==> config.mk <==
export PLATFORM = ihp-sg13g2
export DESIGN_NAME = bram_sweep
export DESIGN_NICKNAME = d
export VERILOG_FILES = /design/src/rtl/bram_sweep.sv
export SDC_FILE = /design/constraint.sdc
export NUM_CORES = 1
export LEC_CHECK = 0
export BUFFER_PORTS_ARGS = -buffer_cell sg13g2_buf_1
export CORE_ASPECT_RATIO = 1.5
export CORE_MARGIN = 30
export CORE_UTILIZATION = 50
export DETAILED_ROUTE_END_ITERATION = 16
export PLACE_DENSITY = 0.8
export SLEW_MARGIN = 20
export SYNTH_ARGS = -nofsm -noshare
export SYNTH_HDL_FRONTEND = slang
export SYNTH_SLANG_ARGS = --single-unit
export TNS_END_PERCENT = 10
==> constraint.sdc <==
create_clock -name clk -period 2.32 [get_ports clk]
set_input_delay 0.348 -clock clk [delete_from_list [all_inputs] [get_ports clk]]
set_output_delay 0.348 -clock clk [all_outputs]
set_load 0.005 [all_outputs]
==> src/rtl/bram_sweep.sv <==
// bram_sweep: autonomous fill/verify engine for one block RAM.
module bram_sweep #(
  parameter int MEM_SELECT_BITS = 5,
  parameter int ADDR_BITS = 8,
  parameter int DATA_BITS = 16
) (
  input  logic                       clk,
  input  logic                       resetn,
  input  logic                       start,
  input  logic                       abort,
  input  logic [1:0]                 mode,
  input  logic                       pat_inc,
  input  logic [MEM_SELECT_BITS-1:0] blk,
  input  logic [DATA_BITS-1:0]       seed,
  output logic                       busy,
  output logic                       done,
  output logic [ADDR_BITS:0]         err_count,
  output logic [ADDR_BITS-1:0]       first_err_addr,
  output logic [MEM_SELECT_BITS-1:0] mem_select,
  output logic [ADDR_BITS-1:0]       mem_addr,
  output logic [DATA_BITS-1:0]       mem_in,
  output logic                       wr_en,
  output logic                       rd_en,
  input  logic [DATA_BITS-1:0]       mem_out
);
  typedef enum logic [2:0] {IDLE, WRITE, READ, DRAIN, DONE} state_t;
  state_t state, nxt_state;
  logic [ADDR_BITS-1:0] cnt, nxt_cnt, addr_d, nxt_first;
  logic [DATA_BITS-1:0] seed_r, nxt_seed, exp_d, exp_pat, pat;
  logic [MEM_SELECT_BITS-1:0] blk_r, nxt_blk;
  logic [1:0] mode_r, nxt_mode;
  logic [ADDR_BITS:0] nxt_err;
  logic inc_r, nxt_inc, cmp_v, acc, last, miss, nxt_busy, active;
  // Outputs are registered from the next state so they line up with the state they describe.
  always_comb begin
    acc = state == IDLE && start;
    last = &cnt;
    active = state == WRITE || state == READ || state == DRAIN;
    nxt_seed = acc ? seed : seed_r;
    nxt_inc = acc ? pat_inc : inc_r;
    nxt_mode = acc ? mode : mode_r;
    nxt_blk = acc ? blk : blk_r;
    nxt_state = state;
    nxt_cnt = cnt;
    case (state)
      IDLE: if (acc) begin
        nxt_state = (mode == 2'b00 || mode == 2'b10) ? WRITE : READ;
        nxt_cnt = '0;
      end
      WRITE: begin
        nxt_cnt = cnt + 1'b1;
        if (last) nxt_state = mode_r == 2'b10 ? READ : DONE;
      end
      READ: begin
        nxt_cnt = cnt + 1'b1;
        if (last) nxt_state = DRAIN;
      end
      DRAIN: nxt_state = DONE;
      default: nxt_state = IDLE;
    endcase
    if (abort && active) begin
      nxt_state = IDLE;
      nxt_cnt = '0;
    end
    pat = nxt_inc ? nxt_seed + DATA_BITS'(nxt_cnt) : nxt_seed;
    exp_pat = inc_r ? seed_r + DATA_BITS'(cnt) : seed_r;
    miss = cmp_v && (state == READ || state == DRAIN) && mem_out != exp_d;
    nxt_err = acc ? '0 : err_count + {{ADDR_BITS{1'b0}}, miss};
    nxt_first = acc ? '0 : (miss && err_count == '0) ? addr_d : first_err_addr;
    nxt_busy = nxt_state == WRITE || nxt_state == READ || nxt_state == DRAIN;
  end
  always_ff @(posedge clk or negedge resetn) begin
    if (!resetn) begin
      state <= IDLE;
      cnt <= '0;
      seed_r <= '0;
      inc_r <= 1'b0;
      mode_r <= '0;
      blk_r <= '0;
      cmp_v <= 1'b0;
      exp_d <= '0;
      addr_d <= '0;
      err_count <= '0;
      first_err_addr <= '0;
      busy <= 1'b0;
      done <= 1'b0;
      mem_select <= '0;
      mem_addr <= '0;
      mem_in <= '0;
      wr_en <= 1'b0;
      rd_en <= 1'b0;
    end else begin
      state <= nxt_state;
      cnt <= nxt_cnt;
      seed_r <= nxt_seed;
      inc_r <= nxt_inc;
      mode_r <= nxt_mode;
      blk_r <= nxt_blk;
      cmp_v <= state == READ;
      exp_d <= exp_pat;
      addr_d <= cnt;
      err_count <= nxt_err;
      first_err_addr <= nxt_first;
      busy <= nxt_busy;
      done <= nxt_state == DONE;
      mem_select <= nxt_busy ? nxt_blk : '0;
      mem_addr <= (nxt_state == WRITE || nxt_state == READ) ? nxt_cnt : '0;
      mem_in <= nxt_state == WRITE ? pat : '0;
      wr_en <= nxt_state == WRITE;
      rd_en <= nxt_state == READ;
    end
  end
endmodule

# Yosys cells after proc, flatten, opt, wreduce, memory -nomap -nowiden
# Cells that the tools add are included.
dict set report word_totals {
  reg_bits 110
  output_inout_bits 50
}
dict set report op_classes {
  add_sub_neg 4
  n_eq_ne 10
  mux 21
  n_reduce_logical 17
}
# cell n
set ops {}
lappend ops {{$mux 16} 4}
lappend ops {{$mux 8} 5}
lappend ops {{$add 16x8->16} 2}
lappend ops {{$ne 16x16->1} 1}
lappend ops {{$pmux 8 s2} 1}
lappend ops {{$mux 3} 5}
lappend ops {{$eq 3x2->1 const B} 4}
lappend ops {{$pmux 3 s4} 1}
lappend ops {{$mux 5} 2}
lappend ops {{$add 9x1->9} 1}
lappend ops {{$logic_not 9->1} 1}
lappend ops {{$mux 9} 1}
lappend ops {{$add 8x1->8 const B} 1}
lappend ops {{$reduce_and 8->1} 1}
lappend ops {{$eq 3x1->1 const B} 2}
lappend ops {{$logic_or 1x1->1} 6}
lappend ops {{$logic_and 1x1->1} 5}
lappend ops {{$eq 2x2->1 const B} 2}
lappend ops {{$eq 3x3->1 const B} 1}
lappend ops {{$logic_not 3->1} 1}
lappend ops {{$logic_not 2->1} 1}
lappend ops {{$mux 2} 1}
lappend ops {{$reduce_bool 2->1} 1}
lappend ops {{$reduce_or 2->1} 1}
lappend ops {{$mux 1} 1}

# Depth between registers and ports, before layout
# Gate-level depths: netlist of the first run.
dict set report depth {
  ltp_word 10
  mapped_depth 16
}

# Least setup slack after synthesis of the first run
# OpenSTA, ideal clock, no wires.
dict set report synth_path {
  path_kind {input to register}
  from {in abort}
  to {reg mem_in[14]}
  setup_ps 125
  arrival_time_ps 1942
  setup_slack_ps 252
  stages 15
  n_path_buf 4
  path_cell_list {nor2b_1 -> buf_2 -> a22oi_1 -> nand4_1 -> buf_4 -> a221oi_1 -> buf_2 -> o21ai_1 -> o21ai_1 -> a22oi_1 -> or4_1 -> a21oi_2 -> buf_8 -> and3_1 -> nor3_2}
}
dict set report synth_between {
  elab_chain_len 5
}
# item line_no
set synth_rtl {}
lappend synth_rtl {{from (decl)} 10} ;# input logic abort,
lappend synth_rtl {{$logic_and 1x1->1 *} 61} ;# if (abort && active) begin
lappend synth_rtl {{$mux 8} 61}
lappend synth_rtl {{$add 16x8->16} 65} ;# pat = nxt_inc ? nxt_seed + DATA_BITS'(nxt_cnt) : nxt_seed;
lappend synth_rtl {{$mux 16} 65}
lappend synth_rtl {{$mux 16 *} 108} ;# mem_in <= nxt_state == WRITE ? pat : '0;
lappend synth_rtl {{to (signal assigned)} 108}
lappend synth_rtl {{to (decl)} 21} ;# output logic [DATA_BITS-1:0] mem_in,
# Mark *: on every way between the ends. The rest lies on a longest branch, timed or not.
# A chain may end at the register's enable or synchronous reset.

# Final worst setup path of the first run
dict set report layout_path {
  from {reg state[1]}
  to {reg mem_in[12]}
}
dict set report layout_between {
  elab_chain_len 8
}
# item line_no
set layout_rtl {}
lappend layout_rtl {{from (decl)} 27} ;# state_t state, nxt_state;
lappend layout_rtl {{from (signal assigned)} 93} ;# state <= nxt_state;
lappend layout_rtl {{$logic_not 3->1 (tied with other cells)} {36, 45}}
lappend layout_rtl {{$logic_and 1x1->1 / $logic_or 1x1->1 (equally long branches)} {36, 38}}
lappend layout_rtl {{$mux 8 / $logic_or 1x1->1 (equally long branches)} {46, 38}}
lappend layout_rtl {{$pmux 8 s2 / $logic_and 1x1->1 (equally long branches)} {45, 61}}
lappend layout_rtl {{$mux 8} 61}
lappend layout_rtl {{$add 16x8->16} 65}
lappend layout_rtl {{$mux 16} 65}
lappend layout_rtl {{$mux 16 *} 108}
# Marks and branches as above.

==> results of run 1 <==
sequential cells by signal, summed over array words and instances, names as in the netlist, 2 cells and up:
signal          flops
mem_select          5
state               2
mode_r              2
mem_addr            8
addr_d              8
cnt                 8
exp_d              16
mem_in             16
first_err_addr      8
blk_r               5
seed_r             16
err_count           9
worst paths after layout:
path / to / slack, ns / from
setup / recovery: mem_in[12] / 0.12 / state[1]
hold / removal: done / 0.23 / abort
setup reg to reg: mem_in[12] / 0.12 / state[1]
hold reg to reg: addr_d[1] / 0.27 / cnt[1]
max in group asynchronous: err_count[5] / 1.24 / resetn
min in group asynchronous: mem_in[0] / 0.40 / resetn
per-stage QoR:
step / util (%) / area, sq um / hold WS [ns] / setup WS [ns]
after global routing: 59.0 / 11500 / 0.207 / -0.00847
after global placement: 54.4 / 10600 / 0.258 / 0.0432
after CTS: 58.4 / 11300 / 0.205 / 0.0222
after detailed placement: 54.4 / 10600 / 0.268 / -0.131
after floorplan: - / 9840 / 0.191 / 0.252
final: 59.0 / 11500 / 0.230 / 0.121
cells by family after synthesis:
kind of cell	synth area share, %
buffers and inverters	5.74
AO/OA/AOI/OAI	8.78
XOR/XNOR	9.45
multiplexers	2.77
AND/OR/NAND/NOR	19.0
flip-flops	54.3
per-layer routing:
| layer | wire (microns) | track usage, % | vias to the layer above | part of all wire (%) |
|---|---|---|---|---|
| Metal1 | - | - | 2197 | - |
| Metal2 | 11300 | 19.4 | 2010 | 57 |
| Metal3 | 7290 | 8.24 | 197 | 37 |
| Metal4 | 1250 | 0.250 | 0 | 6.3 |
| Metal5 | 0 | 0 | - | 0 |
cell usage in the layout, fill, tap and decap left out, types with 5 or more instances in the layout:
cell type  netlist  routed
nand2_1         66      65
and2_1          17      17
buf_1           18     146
and3_1          14      14
nand2b_1         8       8
nor4_1           6       5
mux2_1          15      15
inv_1           27      30
xor2_1          13      13
a21o_1           9       9
xnor2_1         51      51
nand4_1         12      12
o21ai_1         30      30
nor3_1          17      17
a221oi_1         7       7
a21oi_1         25      24
buf_16           1      16
nand3_1          9       9
buf_2            7       9
nor2_1          38      38
a22oi_1          7       7
a21oi_2          5       6
dfrbpq_1       109     105
power by group:
part | switching, W | total, W | internal (W)
registers | 0.000229 | 0.00357 | 0.00335
logic | 0.000989 | 0.00170 | 0.000714
clock network | 0.000511 | 0.00155 | 0.00104
cell type report:
type                    count  share of cell area (%)
clock buffers              17                    6.54
clock inverters             3                   0.142
inverters                  28                    1.35
multi-input cells         372                    34.5
flip-flops and latches    109                    46.6
repair buffers            160                    10.8
repair_timing:
item,in CTS,in global routing
setup buffers,2,5
endpoints found under the setup margin,5,13
gates cloned,0,0
hold buffers,0,0
gates resized for setup,0,20
pin swaps,2,12
worst register-to-register path, delay by kind of cell (launching register included):
kind | cells | stage delay [ns]
DFF | 1 | 0.22
AOI/OAI and AO/OA | 4 | 0.51
buffers and inverters | 4 | 0.49
and+or+nand+nor | 7 | 0.88
==> reports/qor.txt, run 1 <==
initial core utilization -> 50.6%
Clock Tree Root -> buf_8
post-route ant nets -> 0
Cells after DPL -> 662
hold path depth -> 2
maximum vdd drop -> 7680 uV
# IOs -> 94
CP Cell Sequence -> buf_2 > nand2b_1 > or3_1 > nand4_1 > a221oi_1 > buf_2 > buf_1 > o21ai_1 > nand4_1 > a22oi_1 > or4_1 > a21oi_2 > buf_8 > and3_1 > nor3_2
clk buf depth -> 2
hold crit path type -> in -> reg
Chip Height -> 232 microns
RSZ-0062 raised after global routing -> true
Worst-Skew Late Latency -> 0.30 ns
CTS tree -> done
status -> finished, violations left
drt pass-1 iters -> 5
CP max stage delay -> 0.25 ns
P&R area growth vs syn -> 16.5%
Top delay family on crit path -> simple AND/OR/NAND/NOR gates
gpl congestion -> 0.533
number of distinct library cells after synthesis -> 35
core area -> 0.0194 sq mm
Well Taps -> 0
final setup vio count -> 0
fin. max-slew vios -> 0
crit path DAT -> 2.37 ns
Worst-Margin Slew -> 0.265 ns
Clock Sinks -> 109
share of cells above drive strength 1 -> 7.40%
global-route wire length before repair -> 29.9 mm
vias in the first global route -> 4078
ys flop type -> dfrbpq_1
routed via count -> 4404
CP max-delay cell -> or4_1
Total GRT Usage -> 6.64%
Setup crit start kind -> flop
Synth Register Bits -> 109
register area share after synthesis -> 54.3%
Die X -> 175 microns
Post-synth top cells -> dfrbpq_1, nand2_1, xnor2_1
Worst Path Required -> 2.49 ns
synth warn -> 1
post-synth top area cell -> dfrbpq_1
Final Hold Viols -> 0
Tmin final -> 2.20 ns
initial antenna violation count -> 0
Syn Std Cell Area -> 0.00984 sq mm
synth top area cells -> dfrbpq_1, xnor2_1, nand2_1
Post-route DRC -> 0
Slew HR -> 89.4%
number of I/O port buffers -> 93
TritonCTS buffer count -> 17
FP Rows -> 45
# diodes -> 0
Wirelength per Cell -> 28.9 microns
Fmax -> 455 MHz
Clock Skews -> 0.00440 ns
top-area cell type share of the netlist area -> 54.3%
max-fanout violation count -> 1
largest net degree at the start of global routing -> 17
Critical Path Stages -> 15
Pwr per Cell Area -> 595 mW/mm^2
First DRT Iteration DRCs -> 356
fin cells -> 689
Layout Nets -> 732
Die Area -> 0.0404 sq mm
Sum Neg Setup Slack -> 0 ns
Leak -> 565 nW
filler instances -> 1029
Clock Pin Slew Worst Setup and Hold Paths -> 0.03 ns
crit path capture type -> flop
Buf+Inv Stages, Crit Path -> 4
failing checks -> fanout limit
Setup CP Type -> reg -> reg
DRT Wirelength -> 19.9 mm
grt ovf -> 0
R2R depth -> 15
Tcrit/Tclk final -> 94.8%
syn_area_per_cell -> 18.1 sq um
DP Wirelength -> 16.1 mm
area occupied by registers -> 0.00535 sq mm
Overall Power -> 0.00682 W
vias per inst -> 6.39
Synth Instances -> 543
H-tree levels -> 4
Multi-input gate area -> 0.00396 sq mm
Max-cap violations -> 0
Syn Nets -> 587
most frequent cell after synthesis -> dfrbpq_1
crit-path max FO -> 8
(Power assumes the default switching activity.)
==> inputs of run 2 (changes only) <==
==> constraint.sdc (replaced) <==
create_clock -name clk -period 2.83 [get_ports clk]
set_input_delay 0.4245 -clock clk [delete_from_list [all_inputs] [get_ports clk]]
set_output_delay 0.4245 -clock clk [all_outputs]
set_load 0.005 [all_outputs]
==> run 2 against run 1 <==
Against the previous run: the flow still finishes with violations (fanout limit); sequential power decreased by 18%; setup slack improved by 0.15 ns; total power shrank 20%; clock skew down 0.00058 ns; critical endpoint is now mem_in[14]; largest cell class unchanged; largest power group unchanged.
==> reports/qor.txt, run 2 (synthesis gave the netlist of run 1 again) <==
number of hold buffers added after cts -> 0 (unchanged)
Worst-Skew Late Latency -> 0.30 ns (about the same)
drt pass-1 iters -> 4 (was 5)
max-fanout violation count -> 1 (unchanged)
RSZ-0062 raised after global routing -> false (was true)
CTS tree -> done (unchanged)
TritonCTS buffer count -> 17 (unchanged)
Int Pwr -> 0.00411 W (was 0.00509 W)
crit-path max FO -> 8 (unchanged)
largest net degree at the start of global routing -> 17 (unchanged)
CP Cell Sequence -> buf_1 > or2_1 > a21o_1 > nand4_1 > a221oi_1 > nor3_1 > o21ai_1 > a22oi_1 > or4_1 > a21oi_2 > buf_1 > and3_1 > nor3_2 (was buf_2 > nand2b_1 > or3_1 > nand4_1 > a221oi_1 > buf_2 > buf_1 > o21ai_1 > nand4_1 > a22oi_1 > or4_1 > a21oi_2 > buf_8 > and3_1 > nor3_2)
status -> finished, violations left (unchanged)
routed via count -> 4252 (was 4404)
# diodes -> 0 (unchanged)
Pwr per Cell Area -> 492 mW/mm^2 (was 595 mW/mm^2)
combinational share of power -> 23.9% (was 25.0%)
crit path capture type -> flop (unchanged)
initial antenna violation count -> 0 (unchanged)
share of cells above drive strength 1 -> 4.22% (was 7.40%)
Die Area -> 0.0404 sq mm (unchanged)
final setup vio count -> 0 (unchanged)
hold crit path type -> reg -> reg (was in -> reg)
sw power -> 0.00138 W (was 0.00173 W)
most used cell, CP -> buf_1
Tcrit/Tclk final -> 90.4% (was 94.8%)
failing checks -> fanout limit (unchanged)
postcts setup bufs -> 0 (was 2)
WHS -> 0.275 ns (was 0.230 ns)
Chip Height -> 232 microns (unchanged)
Switching Share -> 25.1% (was 25.3%)
Max-cap violations -> 0 (unchanged)
Layout Utilization -> 57.5% (was 59.0%)
share of total power in the clock network -> 23.0% (was 22.7%)
Wirelength per Cell -> 29.1 microns (was 28.9 microns)
Sum Neg Setup Slack -> 0 ns (unchanged)
Buf+Inv Stages, Crit Path -> 2 (was 4)
Top Registers -> exp_d: 16 flops, mem_in: 16 flops, seed_r: 16 flops (unchanged)
Layout Nets -> 707 (was 732)
P&R area growth vs syn -> 13.6% (was 16.5%)
pre-CTS setup slack -> 0.195 ns (was -0.131 ns)
vias per inst -> 6.40 (was 6.39)
H-tree levels -> 4 (unchanged)
commonest non-fill, non-tap cell in the layout -> buf_1 (unchanged)
Setup crit start kind -> flop (unchanged)
post-route ant nets -> 0 (unchanged)
Tmin final -> 2.56 ns (was 2.20 ns)
DRT Wirelength -> 19.3 mm (was 19.9 mm)
clk buf depth -> 2 (unchanged)
Worst Path Required -> 3.00 ns (was 2.49 ns)
sequential power share -> 53.1% (was 52.4%)
First DRT Iteration DRCs -> 269 (was 356)
grt ovf -> 0 (unchanged)
Worst Setup Slack, final -> 0.271 ns (was 0.121 ns)
Die X -> 175 microns (unchanged)
initial core utilization -> 50.6% (unchanged)
Final Hold Viols -> 0 (unchanged)
Clock Sinks -> 109 (unchanged)
Well Taps -> 0 (unchanged)
maximum vdd drop -> 6000 uV (was 7680 uV)
Slew HR -> 86.7% (was 89.4%)
most frequent cells in the layout -> buf_1, dfrbpq_1, nand2_1, xnor2_1, nor2_1 (unchanged)
core area -> 0.0194 sq mm (unchanged)
Worst-Margin Slew -> 0.334 ns (was 0.265 ns)
vias in the first global route -> 4057 (was 4078)
Overall Power -> 0.00549 W (was 0.00682 W)
number of I/O port buffers -> 93 (unchanged)
fin. max-slew vios -> 0 (unchanged)
Clock Tree Root -> buf_8 (unchanged)
post-cts resize count -> 0 (unchanged)
Post-route DRC -> 0 (unchanged)
Setup CP Type -> reg -> reg (unchanged)
Clock Skews -> 0.00382 ns (was 0.00440 ns)
Top delay family on crit path -> simple AND/OR/NAND/NOR gates (unchanged)
Clock Pin Slew Worst Setup and Hold Paths -> 0.03 ns (about the same)
DP Wirelength -> 15.8 mm (was 16.1 mm)
FP Rows -> 45 (unchanged)
# IOs -> 94 (unchanged)
CP max stage delay -> 0.33 ns (was 0.25 ns)
Leak -> 579 nW (was 565 nW)
global-route wire length before repair -> 29.3 mm (was 29.9 mm)
Fmax -> 391 MHz (was 455 MHz)
Total GRT Usage -> 6.47% (was 6.64%)
CP max-delay cell -> a221oi_1 (was or4_1)
gpl congestion -> 0.524 (was 0.533)
crit path DAT -> 2.73 ns (was 2.37 ns)
-- run 2: cell type report --
type | count | area, sq um
clock buffer | 17 | 749
clock inverter | 3 | 16.3
fill | 1027 | 8260
inverter | 28 | 154
multi-input combinational | 372 | 3930
sequential | 109 | 5340
timing repair buffer | 135 | 980
-- run 2: final timing paths --
| path | to | slack [ns] | depth (start not counted) | from |
|---|---|---|---|---|
| max | mem_in[14] | 0.27 | 13 | state[1] |
| min | exp_d[15] | 0.28 | 1 | seed_r[15] |
| max reg2reg | mem_in[14] | 0.27 | 13 | state[1] |
| min reg2reg | exp_d[15] | 0.28 | 1 | seed_r[15] |
| max in group asynchronous | err_count[1] | 1.69 | 4 | resetn |
| min in group asynchronous | mem_in[8] | 0.42 | 1 | resetn |
-- run 2: power groups by stage --
stage | logic, W | registers [W] | clock network [W]
after floorplan | 0.00104 | 0.00288 | 0
after global placement | 0.00128 | 0.00293 | 0
after detailed placement | 0.00130 | 0.00294 | 0
after CTS | 0.00132 | 0.00292 | 0.00129
after global routing | 0.00146 | 0.00296 | 0.00135
final | 0.00131 | 0.00292 | 0.00126
-- run 2: worst register-to-register path, stage delays in order (launching register included) --
cell      delay [ns]
dfrbpq_1        0.21
buf_1           0.18
or2_1           0.16
a21o_1          0.13
nand4_1         0.15
a221oi_1        0.33
nor3_1          0.17
o21ai_1         0.16
a22oi_1         0.11
or4_1           0.31
a21oi_2         0.13
buf_1           0.19
and3_1          0.17
nor3_2          0.04
-- run 2: through the flow --
stage                     cells  instance area, sq um
final                       664                 11200
after global routing        664                 11200
after CTS                   664                 11200
after detailed placement    644                 10400
after global placement      644                 10400
after floorplan             543                  9840
-- run 2: routing by layer --
metal   wire (microns)  GRT usage (%)  up-vias
Metal5              54              0        -
Metal2           11100           18.7     1937
Metal4            1160         0.0761        4
Metal3            7010           8.27      164
Metal1               -              -     2147
==> inputs of run 3 (changes only) <==
--- a/config.mk
+++ b/config.mk
@@ -5,12 +5,13 @@
 export SDC_FILE = /design/constraint.sdc
 export NUM_CORES = 1
 export LEC_CHECK = 0
+export ABC_AREA = 1
 export BUFFER_PORTS_ARGS = -buffer_cell sg13g2_buf_1
 export CORE_ASPECT_RATIO = 1.5
 export CORE_MARGIN = 30
 export CORE_UTILIZATION = 50
 export DETAILED_ROUTE_END_ITERATION = 16
-export PLACE_DENSITY = 0.8
+export PLACE_DENSITY = 0.81
 export SLEW_MARGIN = 20
 export SYNTH_ARGS = -nofsm -noshare
 export SYNTH_HDL_FRONTEND = slang
==> constraint.sdc (replaced) <==
create_clock -name clk -period 3.1 [get_ports clk]
set_input_delay 0.465 -clock clk [delete_from_list [all_inputs] [get_ports clk]]
set_output_delay 0.465 -clock clk [all_outputs]
set_load 0.005 [all_outputs]
==> run 3 against run 2 <==
Against the previous run: wire length is 9.5% lower; largest power group unchanged; global-route usage is 0.30 points lower; the flow still finishes with violations (fanout limit); clock-buffer cell count unchanged; highest routed layer is now Metal4; combinational power decreased by 9.9%; register-to-register slack better by 0.37 ns; worst hold slack worse by 0.029 ns; fmax is 3.9% higher; first-iteration DRC count is 32% lower; clock power is 9% lower; clock skew is 0.0027 ns higher.
==> reports/qor.txt, run 3 <==
crit path capture type -> flop (unchanged)
pre-CTS setup slack -> 0.396 ns (was 0.195 ns)
clk buf depth -> 2 (unchanged)
CP max-delay cell -> o21ai_1 (was a221oi_1)
Tmin final -> 2.46 ns (was 2.56 ns)
Post-synth top cells -> dfrbpq_1, inv_1, nor2_1 (was dfrbpq_1, nand2_1, xnor2_1)
share of cells above drive strength 1 -> 8.61% (was 4.22%)
Worst Path Required -> 3.27 ns (was 3.00 ns)
fin cells -> 685 (was 664)
Leak -> 541 nW (was 579 nW)
crit-path max FO -> 6 (was 8)
initial core utilization -> 50.5% (was 50.6%)
drt pass-1 iters -> 4 (unchanged)
CP Cell Sequence -> nand2_1 > o21ai_1 > nand2b_1 > o21ai_1 > nand2_2 > xnor2_1 > nand2_2 > nand2_2 > nand2_2 > nand2_2 > nand2_2 > nand3_1 > nand4_1 > nor3_2 > nand3_1 > nand2_1 > nor2b_2 (was buf_1 > or2_1 > a21o_1 > nand4_1 > a221oi_1 > nor3_1 > o21ai_1 > a22oi_1 > or4_1 > a21oi_2 > buf_1 > and3_1 > nor3_2)
global-route wire length before repair -> 26.7 mm (was 29.3 mm)
Wirelength per Cell -> 25.5 microns (was 29.1 microns)
Int Pwr -> 0.00371 W (was 0.00411 W)
most frequent cells in the layout -> buf_1, dfrbpq_1, inv_1, nor2_1, nand2_1 (was buf_1, dfrbpq_1, nand2_1, xnor2_1, nor2_1)
most frequent cell after synthesis -> dfrbpq_1 (unchanged)
DRT Wirelength -> 17.5 mm (was 19.3 mm)
Switching Share -> 24.8% (was 25.1%)
fin. max-slew vios -> 0 (unchanged)
Synth Instances -> 552 (was 543)
ys flop type -> dfrbpq_1 (unchanged)
P&R area growth vs syn -> 16.3% (was 13.6%)
Max-cap violations -> 0 (unchanged)
# IOs -> 94 (unchanged)
Top Registers -> exp_d: 16 flops, mem_in: 16 flops, seed_r: 16 flops (unchanged)
post-synth top area cell -> dfrbpq_1 (unchanged)
max-fanout violation count -> 1 (unchanged)
Well Taps -> 0 (unchanged)
Top delay family on crit path -> simple AND/OR/NAND/NOR gates (unchanged)
Worst Setup Slack, final -> 0.637 ns (was 0.271 ns)
Clock Skews -> 0.00651 ns (was 0.00382 ns)
gpl congestion -> 0.502 (was 0.524)
vias per inst -> 5.79 (was 6.40)
area occupied by registers -> 0.00534 sq mm (unchanged)
Cells after DPL -> 665 (was 644)
r2r setup slk -> 0.64 ns (was 0.27 ns)
sw power -> 0.00122 W (was 0.00138 W)
combinational share of power -> 23.9% (about the same)
Setup CP Type -> reg -> reg (unchanged)
Synth Register Bits -> 109 (unchanged)
failing checks -> fanout limit (unchanged)
hold crit path type -> reg -> reg (unchanged)
Layout Nets -> 728 (was 707)
postcts setup bufs -> 0 (unchanged)
Final Hold Viols -> 0 (unchanged)
grt ovf -> 0 (unchanged)
Buf+Inv Stages, Crit Path -> 0 (was 2)
Pwr per Cell Area -> 456 mW/mm^2 (was 492 mW/mm^2)
Total GRT Usage -> 6.17% (was 6.47%)
core area -> 0.0184 sq mm (was 0.0194 sq mm)
# diodes -> 0 (unchanged)
DP Wirelength -> 14.4 mm (was 15.8 mm)
number of hold buffers added after cts -> 0 (unchanged)
Tcrit/Tclk final -> 79.5% (was 90.4%)
Fmax -> 406 MHz (was 391 MHz)
Syn Nets -> 596 (was 587)
TritonCTS buffer count -> 17 (unchanged)
CTS tree -> done (unchanged)
maximum vdd drop -> 4380 uV (was 6000 uV)
sequential power share -> 52.8% (was 53.1%)
number of distinct library cells after synthesis -> 32 (was 35)
final setup vio count -> 0 (unchanged)
syn_area_per_cell -> 16.9 sq um (was 18.1 sq um)
Clock Sinks -> 109 (unchanged)
share of total power in the clock network -> 23.3% (was 23.0%)
FP Rows -> 44 (was 45)
number of I/O port buffers -> 93 (unchanged)
Overall Power -> 0.00494 W (was 0.00549 W)
Clock Tree Root -> buf_8 (unchanged)
Clock Pin Slew Worst Setup and Hold Paths -> 0.03 ns (about the same)
First DRT Iteration DRCs -> 184 (was 269)
Syn Std Cell Area -> 0.00932 sq mm (was 0.00984 sq mm)
Slew HR -> 84.0% (was 86.7%)
Post-route DRC -> 0 (unchanged)
synth top area cells -> dfrbpq_1, nor2_1, nand2_1 (was dfrbpq_1, xnor2_1, nand2_1)
filler instances -> 954 (was 1027)
CP max stage delay -> 0.32 ns (was 0.33 ns)
routed via count -> 3965 (was 4252)
Sum Neg Setup Slack -> 0 ns (unchanged)
crit path DAT -> 2.64 ns (was 2.73 ns)
post-cts resize count -> 0 (unchanged)
Multi-input gate area -> 0.00337 sq mm (was 0.00393 sq mm)
synth warn -> 1 (unchanged)
most used cell, CP -> nand2_2 (was buf_1)
H-tree levels -> 4 (unchanged)
vias in the first global route -> 3885 (was 4057)
top-area cell type share of the netlist area -> 57.3% (was 54.3%)
post-route ant nets -> 0 (unchanged)
status -> finished, violations left (unchanged)
Die X -> 171 microns (was 175 microns)
largest net degree at the start of global routing -> 17 (unchanged)
Chip Height -> 227 microns (was 232 microns)
initial antenna violation count -> 0 (unchanged)
register area share after synthesis -> 57.3% (was 54.3%)
Worst-Skew Late Latency -> 0.29 ns (was 0.30 ns)
commonest non-fill, non-tap cell in the layout -> buf_1 (unchanged)
WHS -> 0.246 ns (was 0.275 ns)
RSZ-0062 raised after global routing -> false (unchanged)
Worst-Margin Slew -> 0.401 ns (was 0.334 ns)
Die Area -> 0.0389 sq mm (was 0.0404 sq mm)
Setup crit start kind -> flop (unchanged)
run 3: cell count changes in the layout (fill, tap and decap cells not counted), sizes merged, moves of 6 or more:
cell / change
a21oi: +11
a221oi: -6
and2: -14
and3: -14
buf: -10
inv: +52
mux2: -10
nand2: +16
nand4: -8
nor2: +36
nor2b: +8
o21ai: +6
xnor2: -26
run 3: final cells by class:
class,instances,area share [%]
clock buffer,17,6.92
clock inverter,3,0.151
inverter,80,4.20
multi-input combinational,351,31.1
sequential,109,49.3
timing repair buffer,125,8.37
run 3: path summary, 6_finish.rpt:
| path | end | cells after the start | start |
|---|---|---|---|
| min in group asynchronous | mem_addr[0] | 1 | resetn |
| worst max register to register | mem_in[15] | 17 | state[1] |
| max in group asynchronous | mode_r[0] | 4 | resetn |
| worst min-delay path | addr_d[6] | 0 | cnt[6] |
| worst min register to register | addr_d[6] | 0 | cnt[6] |
| worst max-delay path | mem_in[15] | 17 | state[1] |
run 3: kinds of logic (layout without fill, tap and decap cells):
| logic type | after synthesis | count (layout) | share of synthesized area (%) |
|---|---|---|---|
| AO/OA/AOI/OAI | 89 | 89 | 9.23 |
| flip-flops | 109 | 109 | 57.3 |
| multiplexers | 5 | 5 | 1.01 |
| AND/OR/NAND/NOR | 217 | 217 | 19.7 |
| XOR/XNOR | 40 | 40 | 6.23 |
| buffers and inverters | 92 | 225 | 6.53 |
run 3: power by group through the flow:
| stage | combinational (W) | sequential (W) | clock (W) |
|---|---|---|---|
| after floorplan | 0.000866 | 0.00260 | 0 |
| after global placement | 0.00114 | 0.00261 | 0 |
| after detailed placement | 0.00117 | 0.00262 | 0 |
| after CTS | 0.00119 | 0.00261 | 0.00117 |
| after global routing | 0.00133 | 0.00264 | 0.00121 |
| final | 0.00118 | 0.00261 | 0.00115 |
run 3: through the flow:
step	util, %	area, sq um
after floorplan	-	9320
after global placement	54.6	10100
after detailed placement	54.6	10100
final	58.8	10800
after CTS	58.8	10800
after global routing	58.8	10800
run 3: layer usage:
layer   track usage [%]  vias up  routed length, microns
Metal1                -     2107                       -
Metal3             7.94      128                    6310
Metal2             17.7     1730                   10500
Metal4            0.138        0                     709
Metal5                0        -                       0
